$ cat src/rtl/cryptoveril_pkg.sv
// Shared cipher definitions: field widths, decrypt FSM states, request payload
// and the key expansion used by both the encrypt and decrypt paths.
package cryptoveril_pkg;

    localparam int unsigned KEY_W  = 5;
    localparam int unsigned DATA_W = 16;
    localparam int unsigned ROT_W  = 4;

    typedef enum logic [1:0] {
        IDLE = 2'd0,
        SUB  = 2'd1,
        ROT  = 2'd2,
        XOR  = 2'd3
    } state_t;

    // Word and key captured together when a request is accepted
    typedef struct packed {
        logic [DATA_W-1:0] data;
        logic [KEY_W-1:0]  key;
    } req_t;

    // K16 = {key[0], key, key, key}
    function automatic logic [DATA_W-1:0] expand_key(input logic [KEY_W-1:0] key);
        return {key[0], key, key, key};
    endfunction

endpackage

$ cat src/rtl/cryptoveril_decrypt_if.sv
// Request/response bundle for the decryptor.
//   start       : request pulse, sampled only when idle
//   input_data  : ciphertext word
//   key_bits    : 5-bit key
//   output_data : recovered plaintext (registered)
//   busy        : word in flight
//   done        : one-cycle completion pulse
interface cryptoveril_decrypt_if;
    import cryptoveril_pkg::*;

    logic              start;
    logic [DATA_W-1:0] input_data;
    logic [KEY_W-1:0]  key_bits;
    logic [DATA_W-1:0] output_data;
    logic              busy;
    logic              done;

    modport master (
        output start, input_data, key_bits,
        input  output_data, busy, done
    );

    modport slave (
        input  start, input_data, key_bits,
        output output_data, busy, done
    );

endinterface

$ cat src/rtl/cryptoveril_rotr1.sv
// Combinational rotate-right-by-one of a data word.
//   din    : word to rotate
//   dout_c : din rotated right by one bit
module cryptoveril_rotr1
    import cryptoveril_pkg::*;
(
    input  logic [DATA_W-1:0] din,
    output logic [DATA_W-1:0] dout_c
);

    assign dout_c = {din[0], din[DATA_W-1:1]};

endmodule

$ cat src/rtl/cryptoveril_decrypt.sv
// Multi-cycle cryptoveril decryptor: P = rotr16(C - key, key[3:0]) ^ K16.
// One word per accepted start; subtract, one rotate per cycle, then XOR.
//   clk : rising-edge clock
//   rst : synchronous active-high reset
//   bus : request/response bundle (slave side)
module cryptoveril_decrypt
    import cryptoveril_pkg::*;
(
    input  logic                  clk,
    input  logic                  rst,
    cryptoveril_decrypt_if.slave  bus
);

    state_t            state_q, state_d;
    logic [DATA_W-1:0] work_q,  work_d;
    logic [KEY_W-1:0]  key_q,   key_d;
    logic [ROT_W-1:0]  cnt_q,   cnt_d;
    logic [DATA_W-1:0] out_q,   out_d;
    logic              busy_q,  busy_d;
    logic              done_q,  done_d;
    logic [DATA_W-1:0] rot_c;
    req_t              req_c;

    assign req_c = '{data: bus.input_data, key: bus.key_bits};

    cryptoveril_rotr1 u_rotr1 (
        .din    (work_q),
        .dout_c (rot_c)
    );

    // State and datapath registers
    always_ff @(posedge clk) begin
        if (rst) begin
            state_q <= IDLE;
            work_q  <= '0;
            key_q   <= '0;
            cnt_q   <= '0;
            out_q   <= '0;
            busy_q  <= 1'b0;
            done_q  <= 1'b0;
        end else begin
            state_q <= state_d;
            work_q  <= work_d;
            key_q   <= key_d;
            cnt_q   <= cnt_d;
            out_q   <= out_d;
            busy_q  <= busy_d;
            done_q  <= done_d;
        end
    end

    // Next-state and datapath update
    always_comb begin
        state_d = state_q;
        work_d  = work_q;
        key_d   = key_q;
        cnt_d   = cnt_q;
        out_d   = out_q;
        done_d  = 1'b0;

        unique case (state_q)
            IDLE: begin
                if (bus.start) begin
                    work_d  = req_c.data;
                    key_d   = req_c.key;
                    state_d = SUB;
                end
            end
            SUB: begin
                // Wraps mod 2^16; borrow discarded
                work_d  = work_q - DATA_W'(key_q);
                cnt_d   = key_q[ROT_W-1:0];
                state_d = (key_q[ROT_W-1:0] == ROT_W'(0)) ? XOR : ROT;
            end
            ROT: begin
                work_d = rot_c;
                cnt_d  = cnt_q - ROT_W'(1);
                if (cnt_q == ROT_W'(1)) begin
                    state_d = XOR;
                end
            end
            XOR: begin
                out_d   = work_q ^ expand_key(key_q);
                done_d  = 1'b1;
                state_d = IDLE;
            end
            default: begin
                state_d = IDLE;
            end
        endcase

        // Busy tracks the registered state so it drops on the done edge
        busy_d = (state_d != IDLE);
    end

    assign bus.output_data = out_q;
    assign bus.busy        = busy_q;
    assign bus.done        = done_q;

endmodule

$ cat src/flat_wrapper.sv
// flat-port wrapper written by rule: the top's interface ports become plain ports
module cryptoveril_decrypt_flat import cryptoveril_pkg::*;
  (clk, rst, bus_start, bus_input_data, bus_key_bits, bus_output_data, bus_busy, bus_done);
  cryptoveril_decrypt_if bus_i ();
  input  logic clk;
  input  logic rst;
  input wire logic [$bits(bus_i.start)-1:0] bus_start;
  input wire logic [$bits(bus_i.input_data)-1:0] bus_input_data;
  input wire logic [$bits(bus_i.key_bits)-1:0] bus_key_bits;
  output wire logic [$bits(bus_i.output_data)-1:0] bus_output_data;
  output wire logic [$bits(bus_i.busy)-1:0] bus_busy;
  output wire logic [$bits(bus_i.done)-1:0] bus_done;
  assign bus_i.start = bus_start;
  assign bus_i.input_data = bus_input_data;
  assign bus_i.key_bits = bus_key_bits;
  assign bus_output_data = bus_i.output_data;
  assign bus_busy = bus_i.busy;
  assign bus_done = bus_i.done;
  cryptoveril_decrypt u_core (.clk(clk), .rst(rst), .bus(bus_i));
endmodule
$ cat config.mk
export PLATFORM = ihp-sg13g2
export DESIGN_NAME = cryptoveril_decrypt_flat
export DESIGN_NICKNAME = d
export VERILOG_FILES = /design/src/rtl/cryptoveril_pkg.sv /design/src/rtl/cryptoveril_decrypt_if.sv /design/src/rtl/cryptoveril_rotr1.sv /design/src/rtl/cryptoveril_decrypt.sv /design/src/flat_wrapper.sv
export SDC_FILE = /design/constraint.sdc
export NUM_CORES = 1
export LEC_CHECK = 0
export BUFFER_PORTS_ARGS = -buffer_cell sg13g2_buf_2
export CAP_MARGIN = 0
export CELL_PAD_IN_SITES_DETAIL_PLACEMENT = 1
export CELL_PAD_IN_SITES_GLOBAL_PLACEMENT = 1
export CORE_MARGIN = 22
export CORE_UTILIZATION = 46
export CTS_CLUSTER_DIAMETER = 40
export DETAILED_ROUTE_END_ITERATION = 10
export MAX_ROUTING_LAYER = Metal4
export PLACE_DENSITY = 0.84
export SYNTH_ARGS = -nofsm -noshare
export SYNTH_HDL_FRONTEND = slang
export SYNTH_SLANG_ARGS = --single-unit
export TNS_END_PERCENT = 5
$ cat constraint.sdc
create_clock -name clk -period 1.77 [get_ports clk]
set_input_delay 0.354 -clock clk [delete_from_list [all_inputs] [get_ports clk]]
set_output_delay 0.354 -clock clk [all_outputs]
set_load 0.02 [all_outputs]
$ cat ihp-sg13g2_excerpts/config.mk
# From ihp-sg13g2/config.mk (excerpt)
# A value set with ?= is a default, which the design's own settings replace.
export DONT_USE_CELLS += \
sg13g2_lgcp_1 \
sg13g2_sighold \
sg13g2_slgcp_1 \
sg13g2_dfrbp_2
export IO_PLACER_V ?= Metal2
export IO_PLACER_H ?= Metal3
export CORE_MARGIN ?= 17.5
export PLACE_DENSITY ?= 0.65
export MIN_ROUTING_LAYER    ?= Metal2
export MAX_ROUTING_LAYER    ?= Metal5
$ cat ihp-sg13g2_excerpts/tech.lef
# From ihp-sg13g2/lef/sg13g2_tech.lef (excerpt)
LAYER Metal2
  TYPE ROUTING ;
  DIRECTION VERTICAL ;
  PITCH 0.48 ;
  WIDTH 0.20 ;
END Metal2
LAYER Metal3
  TYPE ROUTING ;
  DIRECTION HORIZONTAL ;
  PITCH 0.42 ;
  WIDTH 0.20 ;
END Metal3
LAYER Metal4
  TYPE ROUTING ;
  DIRECTION VERTICAL ;
  PITCH 0.48 ;
  WIDTH 0.20 ;
END Metal4
LAYER Metal5
  TYPE ROUTING ;
  DIRECTION HORIZONTAL ;
  PITCH 0.42 ;
  WIDTH 0.20 ;
END Metal5
# From ihp-sg13g2/lef/sg13g2_stdcell.lef (excerpt)
SITE CoreSite
  CLASS CORE ;
  SIZE 0.48 BY 3.78 ;
END CoreSite
$ cat ihp-sg13g2_excerpts/setRC.tcl
# From ihp-sg13g2/setRC.tcl (excerpt)
# kohm/um and pF/um, for estimates until the routed wires are extracted.
set_layer_rc -layer Metal2 -resistance 2.53519E-03 -capacitance 1.69121E-04
set_layer_rc -layer Metal3 -resistance 1.54329E-03 -capacitance 1.82832E-04
set_layer_rc -layer Metal4 -resistance 6.31424E-04 -capacitance 1.66454E-04
set_layer_rc -layer Metal5 -resistance 6.84051E-04 -capacitance 8.57431E-05
set_wire_rc -signal -resistance 2.07259E-03 -capacitance 1.73072E-04
set_wire_rc -clock -resistance 2.48603E-03 -capacitance 1.44812E-04
$ cat ihp-sg13g2_excerpts/cells.lib
/* Parts of the Liberty data used for synthesis and timing (excerpt, values as in the source). It
   holds, for a selection of cell families, the type with the most total area after synthesis of run
   1. It also covers part of the worst setup path after layout of run 1. Some of that path's arcs
   have their delay table, in full. Where several tables fit an arc's edges, the slowest sets its
   delay; tables that set no delay on this path are left out. Everything else is left out. */
/* ihp-sg13g2/lib/sg13g2_stdcell_typ_1p20V_25C.lib */
library (sg13g2_stdcell_typ_1p20V_25C) {
  delay_model : table_lookup;
  capacitive_load_unit (1,pf);
  leakage_power_unit : "1pW";
  time_unit : "1ns";
  voltage_unit : "1V";
  input_threshold_pct_fall : 50;
  input_threshold_pct_rise : 50;
  nom_temperature : 25;
  nom_voltage : 1.2;
  output_threshold_pct_fall : 50;
  output_threshold_pct_rise : 50;
  slew_lower_threshold_pct_fall : 20;
  slew_lower_threshold_pct_rise : 20;
  slew_upper_threshold_pct_fall : 80;
  slew_upper_threshold_pct_rise : 80;
  operating_conditions (sg13g2_stdcell_typ_1p20V_25C) {
    process : 1;
    temperature : 25;
    voltage : 1.2;
  }
  lu_table_template (TIMING_DELAY_7x7ds1) {
    variable_1 : input_net_transition;
    variable_2 : total_output_net_capacitance;
  }
  cell (sg13g2_a221oi_1) {
    area : 14.5152;
    pin (Y) {
      direction : "output";
      function : "!((A1*A2)+(B1*B2)+C1)";
      max_capacitance : 0.3;
      timing () {
        related_pin : "C1";
        timing_sense : negative_unate;
        timing_type : combinational;
        when : "(!A1 * !A2 * B1 * !B2)";
        cell_fall (TIMING_DELAY_7x7ds1) {
          index_1 ("0.0186, 0.0966, 0.174, 0.3294, 0.6408, 1.263, 2.5074");
          index_2 ("0.001, 0.0234, 0.039, 0.0648, 0.108, 0.18, 0.3");
          values ( \
            "0.0251661, 0.0766591, 0.111326, 0.168722, 0.264718, 0.424709, 0.691215", \
            "0.0502462, 0.123242, 0.160686, 0.219104, 0.315089, 0.474931, 0.74202", \
            "0.0637931, 0.158347, 0.202122, 0.265656, 0.364101, 0.52419, 0.790467", \
            "0.0815354, 0.211204, 0.267073, 0.344023, 0.454387, 0.620766, 0.887927", \
            "0.104704, 0.288325, 0.364567, 0.465874, 0.603414, 0.796157, 1.0811", \
            "0.132301, 0.394867, 0.504128, 0.643297, 0.830224, 1.07615, 1.41609", \
            "0.161733, 0.529665, 0.689672, 0.893531, 1.15271, 1.49212, 1.93593" \
          );
        }
      }
    }
    pin (A1) {
      direction : "input";
      capacitance : 0.00296655;
    }
    pin (A2) {
      direction : "input";
      capacitance : 0.00300247;
    }
    pin (B1) {
      direction : "input";
      capacitance : 0.00292453;
    }
    pin (B2) {
      direction : "input";
      capacitance : 0.00302059;
    }
    pin (C1) {
      direction : "input";
      capacitance : 0.0028559;
    }
  }
  cell (sg13g2_dfrbpq_1) {
    area : 48.9888;
    cell_leakage_power : 510.516;
    pin (Q) {
      direction : "output";
      function : "IQ";
      max_capacitance : 0.3;
      timing () {
        related_pin : "CLK";
        timing_sense : non_unate;
        timing_type : rising_edge;
        cell_rise (TIMING_DELAY_7x7ds1) {
          index_1 ("0.0186, 0.0966, 0.174, 0.3294, 0.6408, 1.263, 2.5074");
          index_2 ("0.001, 0.0234, 0.039, 0.0648, 0.108, 0.18, 0.3");
          values ( \
            "0.156312, 0.221556, 0.264872, 0.336742, 0.456284, 0.655461, 0.98727", \
            "0.193883, 0.259702, 0.303134, 0.374646, 0.494267, 0.693571, 1.02603", \
            "0.219552, 0.28525, 0.328671, 0.400172, 0.519756, 0.718981, 1.05283", \
            "0.258003, 0.323679, 0.367198, 0.438686, 0.558207, 0.75734, 1.0894", \
            "0.313349, 0.378983, 0.422406, 0.494019, 0.613563, 0.812697, 1.14462", \
            "0.389671, 0.455303, 0.498808, 0.570266, 0.689911, 0.889149, 1.22102", \
            "0.492522, 0.55849, 0.601935, 0.673454, 0.793027, 0.992345, 1.32417" \
          );
        }
      }
    }
    pin (CLK) {
      direction : "input";
      capacitance : 0.00276968;
    }
    pin (D) {
      direction : "input";
      capacitance : 0.00141962;
    }
    pin (RESET_B) {
      direction : "input";
      capacitance : 0.00508666;
    }
    ff (IQ,IQN) {
      clear : "RESET_B'";
      clocked_on : "CLK";
      next_state : "D";
    }
  }
  cell (sg13g2_nor2_1) {
    area : 7.2576;
    cell_leakage_power : 82.9235;
    pin (Y) {
      direction : "output";
      function : "!(A+B)";
      max_capacitance : 0.3;
    }
    pin (A) {
      direction : "input";
      capacitance : 0.00304068;
    }
    pin (B) {
      direction : "input";
      capacitance : 0.00291906;
    }
  }
  cell (sg13g2_o21ai_1) {
    area : 9.072;
    cell_leakage_power : 126.64;
    pin (Y) {
      direction : "output";
      function : "!((A1+A2)*B1)";
      max_capacitance : 0.3;
      timing () {
        related_pin : "A2";
        timing_sense : negative_unate;
        timing_type : combinational;
        cell_rise (TIMING_DELAY_7x7ds1) {
          index_1 ("0.0186, 0.0966, 0.174, 0.3294, 0.6408, 1.263, 2.5074");
          index_2 ("0.001, 0.0234, 0.039, 0.0648, 0.108, 0.18, 0.3");
          values ( \
            "0.0584838, 0.216364, 0.323736, 0.501108, 0.797254, 1.29094, 2.11355", \
            "0.0878974, 0.251992, 0.359716, 0.537206, 0.834034, 1.32767, 2.1505", \
            "0.108542, 0.286795, 0.394957, 0.572486, 0.869307, 1.3633, 2.186", \
            "0.138326, 0.351492, 0.466028, 0.646014, 0.942668, 1.43697, 2.25916", \
            "0.182284, 0.454787, 0.590403, 0.787454, 1.09313, 1.58775, 2.4096", \
            "0.246029, 0.602823, 0.773941, 1.01491, 1.36082, 1.8818, 2.7062", \
            "0.341258, 0.812032, 1.03885, 1.34698, 1.78162, 2.39048, 3.28783" \
          );
        }
      }
    }
    pin (A1) {
      direction : "input";
      capacitance : 0.00337155;
    }
    pin (A2) {
      direction : "input";
      capacitance : 0.0033406;
    }
    pin (B1) {
      direction : "input";
      capacitance : 0.00320963;
    }
  }
}
Cells and area after synthesis of run 1, for the excerpt's cell types
{"lib_cell": "dfrbpq_1", "count": 45, "area_um2": 2204.5}
{"lib_cell": "nor2_1", "count": 55, "area_um2": 399.2}
{"lib_cell": "o21ai_1", "count": 37, "area_um2": 335.7}
{"lib_cell": "a221oi_1", "count": 4, "area_um2": 58.1}
{"lib_cell": "other types (26)", "count": 214, "area_um2": 2169.6}
{"lib_cell": "total", "count": 355, "area_um2": 5167.0}

Cell delays on the worst setup path of the routed design of run 1
Extracted parasitics: loads include the wires, and delays are computed at the effective capacitance, not at the whole load.
{"block": "layout_launch", "kind": "register -> register", "launch_clk_at_ns": 0.2291}
{"lib_cell": "dfrbpq_1", "arc": "CLK->Q", "edge_in_out": "rise->rise", "input_wire_delay_ns": 0.0000, "in_slew_ns": 0.0440, "output_load_pF": 0.0410, "cell_delay_ns": 0.2825, "out_arrival_ns": 0.5116}
{"lib_cell": "nor2b_1", "arc": "B_N->Y", "edge_in_out": "rise->rise", "input_wire_delay_ns": 0.0005, "in_slew_ns": 0.1712, "output_load_pF": 0.0080, "cell_delay_ns": 0.1672, "out_arrival_ns": 0.6793}
{"lib_cell": "a221oi_1", "arc": "C1->Y", "edge_in_out": "rise->fall", "input_wire_delay_ns": 0.0000, "in_slew_ns": 0.0899, "output_load_pF": 0.0109, "cell_delay_ns": 0.0797, "out_arrival_ns": 0.7590}
{"lib_cell": "o21ai_1", "arc": "A2->Y", "edge_in_out": "fall->rise", "input_wire_delay_ns": 0.0000, "in_slew_ns": 0.1259, "output_load_pF": 0.0128, "cell_delay_ns": 0.1853, "out_arrival_ns": 0.9444}
{"lib_cell": "nand4_1", "arc": "C->Y", "edge_in_out": "rise->fall", "input_wire_delay_ns": 0.0001, "in_slew_ns": 0.1654, "output_load_pF": 0.0052, "cell_delay_ns": 0.1567, "out_arrival_ns": 1.1012}
{"lib_cell": "buf_1", "arc": "A->X", "edge_in_out": "fall->fall", "input_wire_delay_ns": 0.0001, "in_slew_ns": 0.1093, "output_load_pF": 0.0327, "cell_delay_ns": 0.1660, "out_arrival_ns": 1.2672}
{"lib_cell": "a21oi_1", "arc": "A2->Y", "edge_in_out": "fall->rise", "input_wire_delay_ns": 0.0007, "in_slew_ns": 0.1072, "output_load_pF": 0.0146, "cell_delay_ns": 0.1689, "out_arrival_ns": 1.4368}
{"lib_cell": "a21o_1", "arc": "A2->X", "edge_in_out": "rise->rise", "input_wire_delay_ns": 0.0002, "in_slew_ns": 0.1512, "output_load_pF": 0.0039, "cell_delay_ns": 0.1442, "out_arrival_ns": 1.5812}
{"lib_cell": "a22oi_1", "arc": "B1->Y", "edge_in_out": "rise->fall", "input_wire_delay_ns": 0.0000, "in_slew_ns": 0.0342, "output_load_pF": 0.0030, "cell_delay_ns": 0.0531, "out_arrival_ns": 1.6343}
{"block": "layout_capture", "t_arrival_ns": 1.6344, "t_required_ns": 1.8851, "path_slack_ns": 0.2507}

==> results of run 1 <==
## flip-flops by register name (all words and copies together), names as in the netlist
register,cells
u_core.bus.busy,1
u_core.cnt_q,4
u_core.state_q,2
u_core.bus.output_data,16
u_core.work_q,16
u_core.key_q,5
u_core.bus.done,1
## routing by layer
metal,global-route usage [%],share of wire [%],up-vias
Metal3,11.2,45,37
Metal2,18.3,53,1239
Metal5,-,0,-
Metal1,-,-,1396
Metal4,0.0841,1.9,0
## worst max-delay path: cells and delay by family, from the launching register on
family,cells,cell delay [ns]
flops,1,0.28
simple gates,2,0.33
buf+inv,1,0.17
compound gates,5,0.63
## worst paths after layout
path | start | to | slack (ns)
worst max register to register | u_core.key_q[1] | u_core.work_q[10] | 0.25
worst min-delay path | u_core.bus.output_data[14] | u_core.bus.output_data[14] | 0.32
worst min register to register | u_core.bus.output_data[14] | u_core.bus.output_data[14] | 0.32
worst max-delay path | u_core.key_q[1] | u_core.work_q[10] | 0.25
## power groups by stage
stage / clock network (mW) / registers [mW] / logic, mW
2_1_floorplan: 0 / 1.59 / 0.437
3_3_place_gp: 0 / 1.62 / 0.551
3_5_place_dp: 0 / 1.62 / 0.568
4_1_cts: 0.440 / 1.60 / 0.572
5_1_grt: 0.479 / 1.61 / 0.640
6_report: 0.431 / 1.60 / 0.578
## area by class of cell
| class | count | area, um^2 | area share [%] |
|---|---|---|---|
| clock buffers | 9 | 131 | 2.20 |
| repair buffers | 70 | 582 | 9.80 |
| tie cells | 45 | 327 | 5.49 |
| inverters | 17 | 92.5 | 1.56 |
| multi-input cells | 269 | 2590 | 43.6 |
| clock inverters | 3 | 16.3 | 0.275 |
| flip-flops and latches | 45 | 2200 | 37.1 |
## cells by family after synthesis
group / synth area share [%]
simple gates: 25.1
compound gates: 16.1
flops: 42.7
buf+inv: 7.02
xor+xnor: 6.46
mux: 2.49
other cells: 0.140
## per-stage QoR
| step | setup WS (ns) | cells | hold slack (ns) |
|---|---|---|---|
| after floorplan | 0.383 | 399 | 0.316 |
| after global placement | 0.357 | 446 | 0.309 |
| after detailed placement | 0.288 | 446 | 0.307 |
| after CTS | 0.269 | 458 | 0.320 |
| after global routing | 0.0929 | 458 | 0.336 |
| final | 0.251 | 458 | 0.319 |
## cell usage in the layout, fill, tap and decap left out, drive strengths merged, types with 3 or more instances in the layout
master	synthesis	layout
a221oi	4	4
xnor2	7	7
or2	3	3
nand3	9	9
nand2	18	18
and2	10	10
dfrbpq	45	45
a21oi	28	28
a21o	6	6
nor2b	11	11
inv	17	20
buf	23	79
nor2	55	55
o21ai	37	37
nand2b	12	12
tiehi	1	45
xor2	16	16
nor3	27	27
a22oi	10	10
mux2	7	7
==> impl_metrics.prom, run 1 <==
# TYPE chip_impl_metric gauge
chip_impl_info{name="status",value="complete, no violations"} 1
chip_impl_info{name="synthTopCellsByCount",value="nor2_1 (55), dfrbpq_1 (45), o21ai_1 (37)"} 1
chip_impl_metric{name="tightestPinTransition",unit="ns"} 0.374
chip_impl_metric{name="pleak",unit="nW"} 275
chip_impl_info{name="hold_wc_path_type",value="reg2reg"} 1
chip_impl_metric{name="setup_viol_count_final",unit=""} 0
chip_impl_metric{name="worst_path_largest_cell_delay",unit="ns"} 0.28
chip_impl_metric{name="internal_power",unit="mW"} 1.94
chip_impl_metric{name="die_area",unit="mm^2"} 0.0225
chip_impl_metric{name="report.power.total",unit="mW"} 2.61
chip_impl_metric{name="power_frac_comb",unit="%"} 22.1
chip_impl_metric{name="hold_fix_buffers_cts",unit=""} 0
chip_impl_metric{name="synth-warning-count",unit=""} 1
chip_impl_metric{name="io_buffer_count",unit=""} 41
chip_impl_metric{name="clock-sinks",unit=""} 45
chip_impl_info{name="timing.critical_path.to_type",value="flop"} 1
chip_impl_metric{name="vias",unit=""} 2672
chip_impl_metric{name="postLayoutCoreUtil",unit="%"} 55.2
chip_impl_metric{name="post_drt_wl_per_cell",unit="um"} 25.2
chip_impl_metric{name="gp_routability_congestion",unit=""} 0.623
chip_impl_info{name="synth_most_common_cell",value="nor2_1"} 1
chip_impl_metric{name="power.switching_fraction",unit="%"} 25.6
chip_impl_info{name="tritoncts",value="done"} 1
chip_impl_metric{name="synthesis.instances",unit=""} 355
chip_impl_info{name="grt_setup_unrepaired",value="no"} 1
chip_impl_metric{name="worstHoldPathCells",unit=""} 2
chip_impl_info{name="critPathSlowestCell",value="dfrbpq_1"} 1
chip_impl_metric{name="place_hpwl",unit="mm"} 9.00
chip_impl_metric{name="number_of_instances_resized_during_post_cts_repair",unit=""} 0
chip_impl_metric{name="ys_ff_latch",unit=""} 45
chip_impl_metric{name="wirelength",unit="mm"} 11.5
chip_impl_info{name="synthDominantAreaCellType",value="dfrbpq_1"} 1
chip_impl_info{name="ys.flop_type",value="dfrbpq_1"} 1
chip_impl_metric{name="metal3WireLength",unit="mm"} 5.18
chip_impl_metric{name="die_w",unit="um"} 150
chip_impl_info{name="worstPathCellList",value="nor2b_1, a221oi_1, o21ai_1, nand4_1, buf_1, a21oi_1, a21o_1, a22oi_1"} 1
chip_impl_metric{name="cts.repair_timing.setup_buffer_count",unit=""} 0
chip_impl_metric{name="cp.arrival",unit="ns"} 1.63
chip_impl_metric{name="rows",unit=""} 27
chip_impl_metric{name="flow.area_growth_from_synthesis",unit="%"} 15.1
chip_impl_metric{name="grt_max_degree",unit=""} 9
chip_impl_metric{name="number_of_well_taps",unit=""} 0
chip_impl_metric{name="fmax",unit="GHz"} 0.658
chip_impl_metric{name="placedInstanceArea",unit="mm^2"} 0.00580
chip_impl_metric{name="clkTransAtPathRegs",unit="ns"} 0.05
chip_impl_metric{name="io_pins",unit=""} 42
chip_impl_metric{name="r2r_cells",unit=""} 8
chip_impl_metric{name="metal4_wirelength",unit="um"} 225
chip_impl_metric{name="final.setup_skew",unit="ns"} 0.00464
chip_impl_metric{name="max-slew-margin-rel",unit="%"} 85.1
chip_impl_metric{name="switching_power_summed_over_all_nets",unit="mW"} 0.668
chip_impl_metric{name="final_design_area_no_fill",unit="mm^2"} 0.00595
chip_impl_metric{name="synth_cell_types",unit=""} 30
chip_impl_metric{name="final_hold_viol_count",unit=""} 0
chip_impl_metric{name="number_of_global_route_vias_before_repair",unit=""} 2891
chip_impl_metric{name="metal2Wirelength",unit="mm"} 6.14
chip_impl_info{name="synth_area_leaders",value="dfrbpq_1 (43%), nor2_1 (7.7%), o21ai_1 (6.5%)"} 1
chip_impl_metric{name="antenna_cells_inserted",unit=""} 0
chip_impl_info{name="ctsRootBufferMaster",value="buf_4"} 1
chip_impl_metric{name="crit_fanout",unit=""} 8
chip_impl_metric{name="period_needed",unit="ns"} 1.52
chip_impl_metric{name="chip_height",unit="um"} 150
chip_impl_metric{name="vdd_drop_max",unit="V"} 0.00347
chip_impl_metric{name="start_util",unit="%"} 47.9
chip_impl_metric{name="cts_max_level",unit=""} 3
chip_impl_metric{name="max_fanout_violation_count",unit=""} 0
chip_impl_metric{name="nNetsFinal",unit=""} 481
chip_impl_metric{name="grt_antenna_before_repair",unit=""} 0
chip_impl_metric{name="totalNegativeSetupSlack",unit="ns"} 0
chip_impl_metric{name="seqPwrFrac",unit="%"} 61.3
chip_impl_metric{name="timing.final.crit_share",unit="%"} 85.8
chip_impl_metric{name="clk_latency",unit="ns"} 0.23
chip_impl_info{name="path_class",value="reg2reg"} 1
chip_impl_metric{name="layout.filler_cells",unit=""} 798
chip_impl_metric{name="numCtsBuffers",unit=""} 9
chip_impl_metric{name="gr-total-overflow",unit=""} 0
chip_impl_metric{name="synth.cell_area",unit="mm^2"} 0.00517
chip_impl_metric{name="detail_route.vias_per_cell",unit=""} 5.83
chip_impl_metric{name="power_frac_clock",unit="%"} 16.5
chip_impl_metric{name="grtUsageTotal",unit="%"} 10.0
chip_impl_metric{name="cts_buffer_depth",unit=""} 2
chip_impl_metric{name="core_region_area",unit="mm^2"} 0.0108
chip_impl_metric{name="yosys.area.top_type_share",unit="%"} 42.7
chip_impl_metric{name="final_max_slew_viol_count",unit=""} 0
chip_impl_metric{name="remaining_design_rule_violation_count",unit=""} 0
chip_impl_metric{name="power_density",unit="mW/mm^2"} 439
chip_impl_metric{name="drt.antenna.violating_nets",unit=""} 0
chip_impl_metric{name="synth_seq_area_share",unit="%"} 42.7
chip_impl_metric{name="drt_iter0_drc",unit=""} 96
chip_impl_info{name="worst_setup_path_start_kind",value="flop"} 1
chip_impl_metric{name="data_required_critical_path",unit="ns"} 1.89
chip_impl_metric{name="1st_pass_router_iterations",unit=""} 4
chip_impl_metric{name="drv_cap",unit=""} 0
chip_impl_metric{name="wire_length_of_the_first_global_routing_pass",unit="mm"} 18.1
chip_impl_metric{name="post_synth.cell_area_avg",unit="um^2"} 14.6
chip_impl_metric{name="drive_above_1_share",unit="%"} 11.6
Power figures use the tool's default switching activity.
==> inputs of run 2 (changes only) <==
Clock period 1.77 ns to 1.7 ns, I/O delays scaled along.
==> run 2 against run 1 <==
Compared with the run above: utilization is 0.067 points higher; flip-flop and latch count stayed put; sequential share of layout area hardly changed; design area is 0.12% higher; highest routed layer unchanged; routed wire length is 1.8% higher; largest power group unchanged; power is 4.1% higher.
==> impl_metrics.prom, run 2 (same netlist as run 1, synthesis figures left out) <==
# TYPE chip_impl_metric gauge
chip_impl_info{name="status",value="complete, no violations"} 1
chip_impl_info{name="worst_setup_path_start_kind",value="flop"} 1
chip_impl_metric{name="post_drt_wl_per_cell",unit="um"} 25.6
chip_impl_metric{name="seqPwrFrac",unit="%"} 61.2
chip_impl_metric{name="wire_length_of_the_first_global_routing_pass",unit="mm"} 18.3
chip_impl_metric{name="max-slew-margin-rel",unit="%"} 83.6
chip_impl_metric{name="number_of_global_route_vias_before_repair",unit=""} 2813
chip_impl_metric{name="r2r_cells",unit=""} 8
chip_impl_metric{name="number_of_well_taps",unit=""} 0
chip_impl_metric{name="detail_route.vias_per_cell",unit=""} 5.93
chip_impl_metric{name="power_frac_comb",unit="%"} 22.6
chip_impl_metric{name="fmax",unit="GHz"} 0.625
chip_impl_metric{name="nNetsFinal",unit=""} 482
chip_impl_metric{name="io_buffer_count",unit=""} 41
chip_impl_metric{name="power_density",unit="mW/mm^2"} 457
chip_impl_info{name="commonest_cells_after_routing_fill_and_taps_aside",value="nor2_1 (55), dfrbpq_1 (45), tiehi (45)"} 1
chip_impl_metric{name="vias",unit=""} 2723
chip_impl_metric{name="power_frac_clock",unit="%"} 16.2
chip_impl_metric{name="drt_iter0_drc",unit=""} 187
chip_impl_metric{name="remaining_design_rule_violation_count",unit=""} 0
chip_impl_metric{name="grt_max_degree",unit=""} 9
chip_impl_info{name="ctsRootBufferMaster",value="buf_4"} 1
chip_impl_info{name="final_common_cell",value="nor2_1"} 1
chip_impl_metric{name="die_area",unit="mm^2"} 0.0225
chip_impl_metric{name="antenna_cells_inserted",unit=""} 0
chip_impl_metric{name="clkTransAtPathRegs",unit="ns"} 0.05
chip_impl_metric{name="regToRegSetupSlack",unit="ns"} 0.10
chip_impl_metric{name="final_max_slew_viol_count",unit=""} 0
chip_impl_metric{name="timing.final.crit_share",unit="%"} 94.0
chip_impl_metric{name="fin_hold_ws",unit="ns"} 0.319
chip_impl_info{name="path_class",value="reg2reg"} 1
chip_impl_metric{name="die_w",unit="um"} 150
chip_impl_metric{name="switching_power_summed_over_all_nets",unit="mW"} 0.693
chip_impl_metric{name="power.switching_fraction",unit="%"} 25.5
chip_impl_metric{name="final.setup_skew",unit="ns"} 0.00683
chip_impl_info{name="timing.critical_path.to_type",value="flop"} 1
chip_impl_metric{name="final.setup.worst_slack",unit="ns"} 0.101
chip_impl_info{name="reg2reg_to",value="u_core.work_q[9]"} 1
chip_impl_metric{name="grtUsageTotal",unit="%"} 10.2
chip_impl_metric{name="totalNegativeSetupSlack",unit="ns"} 0
chip_impl_metric{name="clock-sinks",unit=""} 45
chip_impl_metric{name="cts_buffer_depth",unit=""} 2
chip_impl_metric{name="wirelength",unit="mm"} 11.8
chip_impl_info{name="grt_setup_unrepaired",value="no"} 1
chip_impl_metric{name="max_fanout_violation_count",unit=""} 0
chip_impl_info{name="origin_of_the_worst_min_delay_path",value="u_core.bus.output_data[8]"} 1
chip_impl_metric{name="number_of_instances_resized_during_post_cts_repair",unit=""} 0
chip_impl_info{name="worst_r2r_startpoint",value="u_core.key_q[1]"} 1
chip_impl_metric{name="cts_max_level",unit=""} 3
chip_impl_metric{name="drive_above_1_share",unit="%"} 11.5
chip_impl_metric{name="gp_routability_congestion",unit=""} 0.620
chip_impl_metric{name="clk_latency",unit="ns"} 0.24
chip_impl_metric{name="cts.repair_timing.setup_buffer_count",unit=""} 0
chip_impl_metric{name="cp.arrival",unit="ns"} 1.71
chip_impl_metric{name="place_hpwl",unit="mm"} 9.27
chip_impl_metric{name="pre_cts_slack",unit="ns"} 0.134
chip_impl_metric{name="data_required_critical_path",unit="ns"} 1.81
chip_impl_info{name="hold-path-endpoint",value="u_core.bus.output_data[8]"} 1
chip_impl_metric{name="drv_cap",unit=""} 0
chip_impl_metric{name="final_design_area_no_fill",unit="mm^2"} 0.00595
chip_impl_metric{name="rows",unit=""} 27
chip_impl_info{name="tritoncts",value="done"} 1
chip_impl_metric{name="pleak",unit="nW"} 276
chip_impl_info{name="hold_wc_path_type",value="reg2reg"} 1
chip_impl_metric{name="worstHoldPathCells",unit=""} 2
chip_impl_metric{name="core_region_area",unit="mm^2"} 0.0108
chip_impl_metric{name="crit_buf_inv",unit=""} 1
chip_impl_metric{name="placedInstanceArea",unit="mm^2"} 0.00581
chip_impl_info{name="worstPathCellList",value="nand2b_1, a221oi_1, o21ai_1, nand4_1, buf_1, nand2_1, a21o_1, a22oi_1"} 1
chip_impl_metric{name="start_util",unit="%"} 47.9
chip_impl_metric{name="chip_height",unit="um"} 150
chip_impl_metric{name="io_pins",unit=""} 42
chip_impl_metric{name="tightestPinTransition",unit="ns"} 0.412
chip_impl_metric{name="vdd_drop_max",unit="V"} 0.00319
chip_impl_metric{name="grt_antenna_before_repair",unit=""} 0
chip_impl_metric{name="hold_fix_buffers_cts",unit=""} 0
chip_impl_metric{name="crit_fanout",unit=""} 8
chip_impl_metric{name="postLayoutCoreUtil",unit="%"} 55.2
chip_impl_metric{name="internal_power",unit="mW"} 2.03
chip_impl_metric{name="drt.antenna.violating_nets",unit=""} 0
chip_impl_metric{name="1st_pass_router_iterations",unit=""} 4
chip_impl_metric{name="period_needed",unit="ns"} 1.60
chip_impl_info{name="critPathSlowestCell",value="a221oi_1"} 1
chip_impl_metric{name="numCtsBuffers",unit=""} 9
chip_impl_metric{name="final_hold_viol_count",unit=""} 0
chip_impl_metric{name="flow.area_growth_from_synthesis",unit="%"} 15.2
chip_impl_metric{name="gr-total-overflow",unit=""} 0
chip_impl_info{name="timing.critical_path.max_delay_family",value="compound AO/OA/AOI/OAI gates"} 1
chip_impl_metric{name="worst_path_largest_cell_delay",unit="ns"} 0.27
chip_impl_metric{name="setup_viol_count_final",unit=""} 0
-- run 2: cell types whose count changed in the layout (fill, tap and decap cells not counted) --
| cell | previous run | this run |
|---|---|---|
| buf_1 | 29 | 30 |
-- run 2: worst max-delay path by stage --
stage                    start           endpoint  slack [ns]  cells after the start
2_1_floorplan  u_core.key_q[0]  u_core.work_q[13]        0.31                      8
3_3_place_gp   u_core.key_q[1]   u_core.work_q[9]        0.26                      8
3_5_place_dp   u_core.key_q[1]   u_core.work_q[9]        0.13                      8
4_1_cts        u_core.key_q[1]   u_core.work_q[9]        0.11                      8
5_1_grt        u_core.key_q[1]   u_core.work_q[9]       0.003                      8
6_report       u_core.key_q[1]   u_core.work_q[9]        0.10                      8
-- run 2: layout make-up --
class / count / area, um^2
Timing Repair Buffer: 71 / 590
Multi-Input combinational cell: 269 / 2590
Clock inverter: 3 / 16.3
Fill cell: 793 / 4820
Tie cell: 45 / 327
Sequential cell: 45 / 2200
Inverter: 17 / 92.5
Clock buffer: 9 / 131
-- run 2: per-stage QoR --
stage / cells / power [mW]
after floorplan: 399 / 2.11
after CTS: 459 / 2.72
final: 459 / 2.72
after detailed placement: 447 / 2.28
after global routing: 459 / 2.84
after global placement: 447 / 2.26
-- run 2: power groups by stage --
stage	Combinational, mW	Sequential [mW]	Clock [mW]
2_1_floorplan	0.456	1.66	0
3_3_place_gp	0.581	1.68	0
3_5_place_dp	0.600	1.68	0
4_1_cts	0.606	1.66	0.451
5_1_grt	0.676	1.68	0.486
6_report	0.614	1.67	0.440
-- run 2: worst min-delay path: stages, from the launching register on --
cell      delay (ns)
dfrbpq_1        0.18
nor2_1          0.06
nor3_1          0.04
-- run 2: routing by layer --
layer / vias to the layer above / track usage, % / wire, um
Metal1: 1397 / - / -
Metal4: 0 / 0 / 328
Metal3: 70 / 11.4 / 5130
Metal5: - / - / 0
Metal2: 1256 / 19.0 / 6300
==> inputs of run 3 (changes only) <==
Settings changed: ABC_AREA set to 1, ABC_CLOCK_PERIOD_IN_PS set to 1700, CORE_UTILIZATION 46 to 45.
==> run 3 against run 2 <==
Compared with the run above: the flow now finishes with violations (negative setup slack); sequential share of layout area grew 2.8 points; clock skew grew 0.00063 ns; utilization rose by 2.0 points; non-clock buffer count up 22; flip-flop and latch count stayed put; setup slack got worse by 0.17 ns; hold slack got worse by 0.054 ns; first-iteration DRC count decreased by 38%; power is 0.72% lower; clock power increased by 0.9%; critical endpoint is now u_core.work_q[15].
==> impl_metrics.prom, run 3 <==
# TYPE chip_impl_metric gauge
chip_impl_info{name="status",value="complete, but fails checks"} 1
chip_impl_info{name="violations_in_the_final_reports",value="negative setup slack"} 1
chip_impl_metric{name="remaining_design_rule_violation_count",unit=""} 0
chip_impl_metric{name="final.setup.worst_slack",unit="ns"} -0.0655
chip_impl_metric{name="io_buffer_count",unit=""} 41
chip_impl_metric{name="crit_fanout",unit=""} 4
chip_impl_metric{name="final_max_slew_viol_count",unit=""} 0
chip_impl_metric{name="grt_max_degree",unit=""} 9
chip_impl_metric{name="grt_antenna_before_repair",unit=""} 0
chip_impl_metric{name="core_region_area",unit="mm^2"} 0.00972
chip_impl_metric{name="die_area",unit="mm^2"} 0.0206
chip_impl_metric{name="numCtsBuffers",unit=""} 9
chip_impl_metric{name="flow.area_growth_from_synthesis",unit="%"} 24.9
chip_impl_info{name="path_class",value="reg2reg"} 1
chip_impl_metric{name="drt_iter0_drc",unit=""} 116
chip_impl_metric{name="totalNegativeSetupSlack",unit="ns"} -0.145
chip_impl_metric{name="wire_length_of_the_first_global_routing_pass",unit="mm"} 16.5
chip_impl_metric{name="final.setup_skew",unit="ns"} 0.00745
chip_impl_metric{name="ys_ff_latch",unit=""} 45
chip_impl_metric{name="clock-sinks",unit=""} 45
chip_impl_metric{name="wirelength",unit="mm"} 10.8
chip_impl_metric{name="synth.cell_area",unit="mm^2"} 0.00445
chip_impl_info{name="grt_setup_unrepaired",value="yes"} 1
chip_impl_metric{name="final_hold_viol_count",unit=""} 0
chip_impl_metric{name="die_w",unit="um"} 143
chip_impl_info{name="timing.critical_path.to_type",value="flop"} 1
chip_impl_metric{name="io_pins",unit=""} 42
chip_impl_metric{name="number_of_global_route_vias_before_repair",unit=""} 2536
chip_impl_metric{name="period_needed",unit="ns"} 1.77
chip_impl_metric{name="number_of_well_taps",unit=""} 0
chip_impl_info{name="ctsRootBufferMaster",value="buf_4"} 1
chip_impl_info{name="synth_most_common_cell",value="dfrbpq_1"} 1
chip_impl_metric{name="power_density",unit="mW/mm^2"} 486
chip_impl_metric{name="setup_viol_count_final",unit=""} 4
chip_impl_info{name="synth_area_leaders",value="dfrbpq_1 (50%), o21ai_1 (9.0%), a221oi_1 (8.5%)"} 1
chip_impl_metric{name="synth_seq_area_share",unit="%"} 49.6
chip_impl_metric{name="metal2Wirelength",unit="mm"} 5.88
chip_impl_metric{name="1st_pass_router_iterations",unit=""} 4
chip_impl_info{name="worst_setup_path_start_kind",value="flop"} 1
chip_impl_metric{name="antenna_cells_inserted",unit=""} 0
chip_impl_info{name="synthTopCellsByCount",value="dfrbpq_1 (45), o21ai_1 (44), a21oi_1 (32), inv_1 (32), a221oi_1 (26)"} 1
chip_impl_info{name="hold_wc_path_type",value="in2reg"} 1
chip_impl_metric{name="cts_max_level",unit=""} 3
chip_impl_metric{name="synth-warning-count",unit=""} 1
chip_impl_metric{name="nNetsFinal",unit=""} 436
chip_impl_metric{name="synthesis.instances",unit=""} 281
chip_impl_metric{name="gr-total-overflow",unit=""} 0
chip_impl_metric{name="timing.final.crit_share",unit="%"} 104
chip_impl_metric{name="chip_height",unit="um"} 143
chip_impl_metric{name="pleak",unit="nW"} 240
chip_impl_metric{name="clk_latency",unit="ns"} 0.24
chip_impl_metric{name="max_fanout_violation_count",unit=""} 0
chip_impl_metric{name="synth_cell_types",unit=""} 27
chip_impl_metric{name="tightestPinTransition",unit="ns"} 0.213
chip_impl_metric{name="place_hpwl",unit="mm"} 8.12
chip_impl_info{name="tritoncts",value="done"} 1
chip_impl_metric{name="pre_cts_slack",unit="ns"} -0.0594
chip_impl_metric{name="cp.arrival",unit="ns"} 1.88
chip_impl_metric{name="cts_buffer_depth",unit=""} 2
chip_impl_metric{name="post_synth.cell_area_avg",unit="um^2"} 15.8
chip_impl_metric{name="rows",unit=""} 26
chip_impl_metric{name="detail_route.vias_per_cell",unit=""} 5.73
chip_impl_metric{name="post_drt_wl_per_cell",unit="um"} 26.1
chip_impl_metric{name="max-slew-margin-rel",unit="%"} 91.5
chip_impl_metric{name="fmax",unit="GHz"} 0.566
chip_impl_metric{name="drive_above_1_share",unit="%"} 18.6
chip_impl_metric{name="drt.antenna.violating_nets",unit=""} 0
chip_impl_info{name="ys.flop_type",value="dfrbpq_1"} 1
chip_impl_info{name="synthDominantAreaCellType",value="dfrbpq_1"} 1
chip_impl_metric{name="start_util",unit="%"} 45.8
chip_impl_metric{name="hold_fix_buffers_cts",unit=""} 0
chip_impl_metric{name="grtUsageTotal",unit="%"} 10.4
chip_impl_metric{name="vdd_drop_max",unit="V"} 0.00496
chip_impl_metric{name="vias",unit=""} 2368
chip_impl_metric{name="data_required_critical_path",unit="ns"} 1.81
chip_impl_metric{name="gp_routability_congestion",unit=""} 0.604
chip_impl_metric{name="drv_cap",unit=""} 0
chip_impl_metric{name="metal3WireLength",unit="mm"} 4.63
chip_impl_metric{name="clkTransAtPathRegs",unit="ns"} 0.05
chip_impl_info{name="commonest_cells_after_routing_fill_and_taps_aside",value="buf_2 (47), buf_1 (45), tiehi (45)"} 1
chip_impl_info{name="final_common_cell",value="buf_2"} 1
chip_impl_metric{name="metal4_wirelength",unit="um"} 268
chip_impl_metric{name="yosys.area.top_type_share",unit="%"} 49.6
run 3: cell count changes after synthesis, sizes merged, moves of 6 or more:
| cell | delta |
|---|---|
| nor2b | -9 |
| inv | +16 |
| buf | -6 |
| nor2 | -29 |
| and2 | -10 |
| xnor2 | +8 |
| nor3 | -22 |
| xor2 | -15 |
| nand2b | -11 |
| a22oi | -8 |
| a221oi | +22 |
| mux2 | -7 |
| o21ai | +7 |
run 3: worst max-delay path, stage by stage, from the launching register on:
cell	delay [ns]
dfrbpq_2	0.22
inv_4	0.04
nor2_2	0.07
o21ai_1	0.09
buf_1	0.09
nand2_2	0.04
nand2_2	0.07
nand2_2	0.04
nand3_1	0.08
nand2_2	0.05
nand4_1	0.13
nor3_2	0.10
nand3_1	0.14
nor3_2	0.16
nand2_1	0.08
nand2_1	0.04
nand3_1	0.09
a21oi_1	0.08
run 3: through the flow:
| stage | instance area [um^2] | hold WS, ns | utilization (%) | instances | power, mW |
|---|---|---|---|---|---|
| after floorplan | 4770 | 0.271 | - | 325 | 2.02 |
| after global placement | 5200 | 0.283 | 53.5 | 381 | 2.17 |
| after detailed placement | 5200 | 0.286 | 53.5 | 381 | 2.19 |
| after CTS | 5510 | 0.257 | 56.7 | 414 | 2.67 |
| after global routing | 5560 | 0.249 | 57.2 | 413 | 2.83 |
| final | 5560 | 0.265 | 57.2 | 413 | 2.70 |
run 3: area by class of cell:
type	count	area, um^2
tie	45	327
sequential	45	2210
fill	698	4160
clock buffer	9	131
timing repair buffer	93	777
inverter	33	200
clock inverter	3	16.3
multi-input combinational	185	1900
run 3: worst paths after layout:
| check | start | to | slack (ns) | depth (start not counted) |
|---|---|---|---|---|
| setup / recovery | u_core.key_q[1] | u_core.work_q[15] | -0.07 | 17 |
| setup reg to reg | u_core.key_q[1] | u_core.work_q[15] | -0.07 | 17 |
| hold / removal | rst | u_core.work_q[8] | 0.26 | 2 |
| hold reg to reg | u_core.cnt_q[3] | u_core.cnt_q[3] | 0.30 | 2 |
run 3: metal layers:
| metal | vias up | global-route usage (%) | share of wire [%] |
|---|---|---|---|
| Metal1 | 1240 | - | - |
| Metal2 | 1082 | 19.7 | 55 |
| Metal3 | 46 | 11.1 | 43 |
| Metal4 | 0 | 0.258 | 2.5 |
| Metal5 | - | - | 0 |
run 3: cell families (layout without fill, tap and decap cells):
| family | Yosys count | count (layout) | share of synthesized area, % |
|---|---|---|---|
| buffers and inverters | 50 | 138 | 8.12 |
| XOR/XNOR | 16 | 16 | 5.22 |
| other | 1 | 45 | 0.163 |
| AO/OA/AOI/OAI | 106 | 106 | 25.1 |
| AND/OR/NAND/NOR | 63 | 63 | 11.9 |
| flip-flops | 45 | 45 | 49.6 |
run 3: timing repair:
action                                  4_1_cts  5_1_grt
setup buffers                                21        1
pin swaps                                     3        4
gates cloned                                  0        0
gates resized for setup                       3       17
endpoints found under the setup margin        2       11
hold endpoints to repair                      0        0
run 3: report_power, final:
group | total, mW | switching, mW | internal, mW
Sequential | 1.66 | 0.0821 | 1.58
Combinational | 0.596 | 0.358 | 0.238
Clock | 0.444 | 0.244 | 0.200
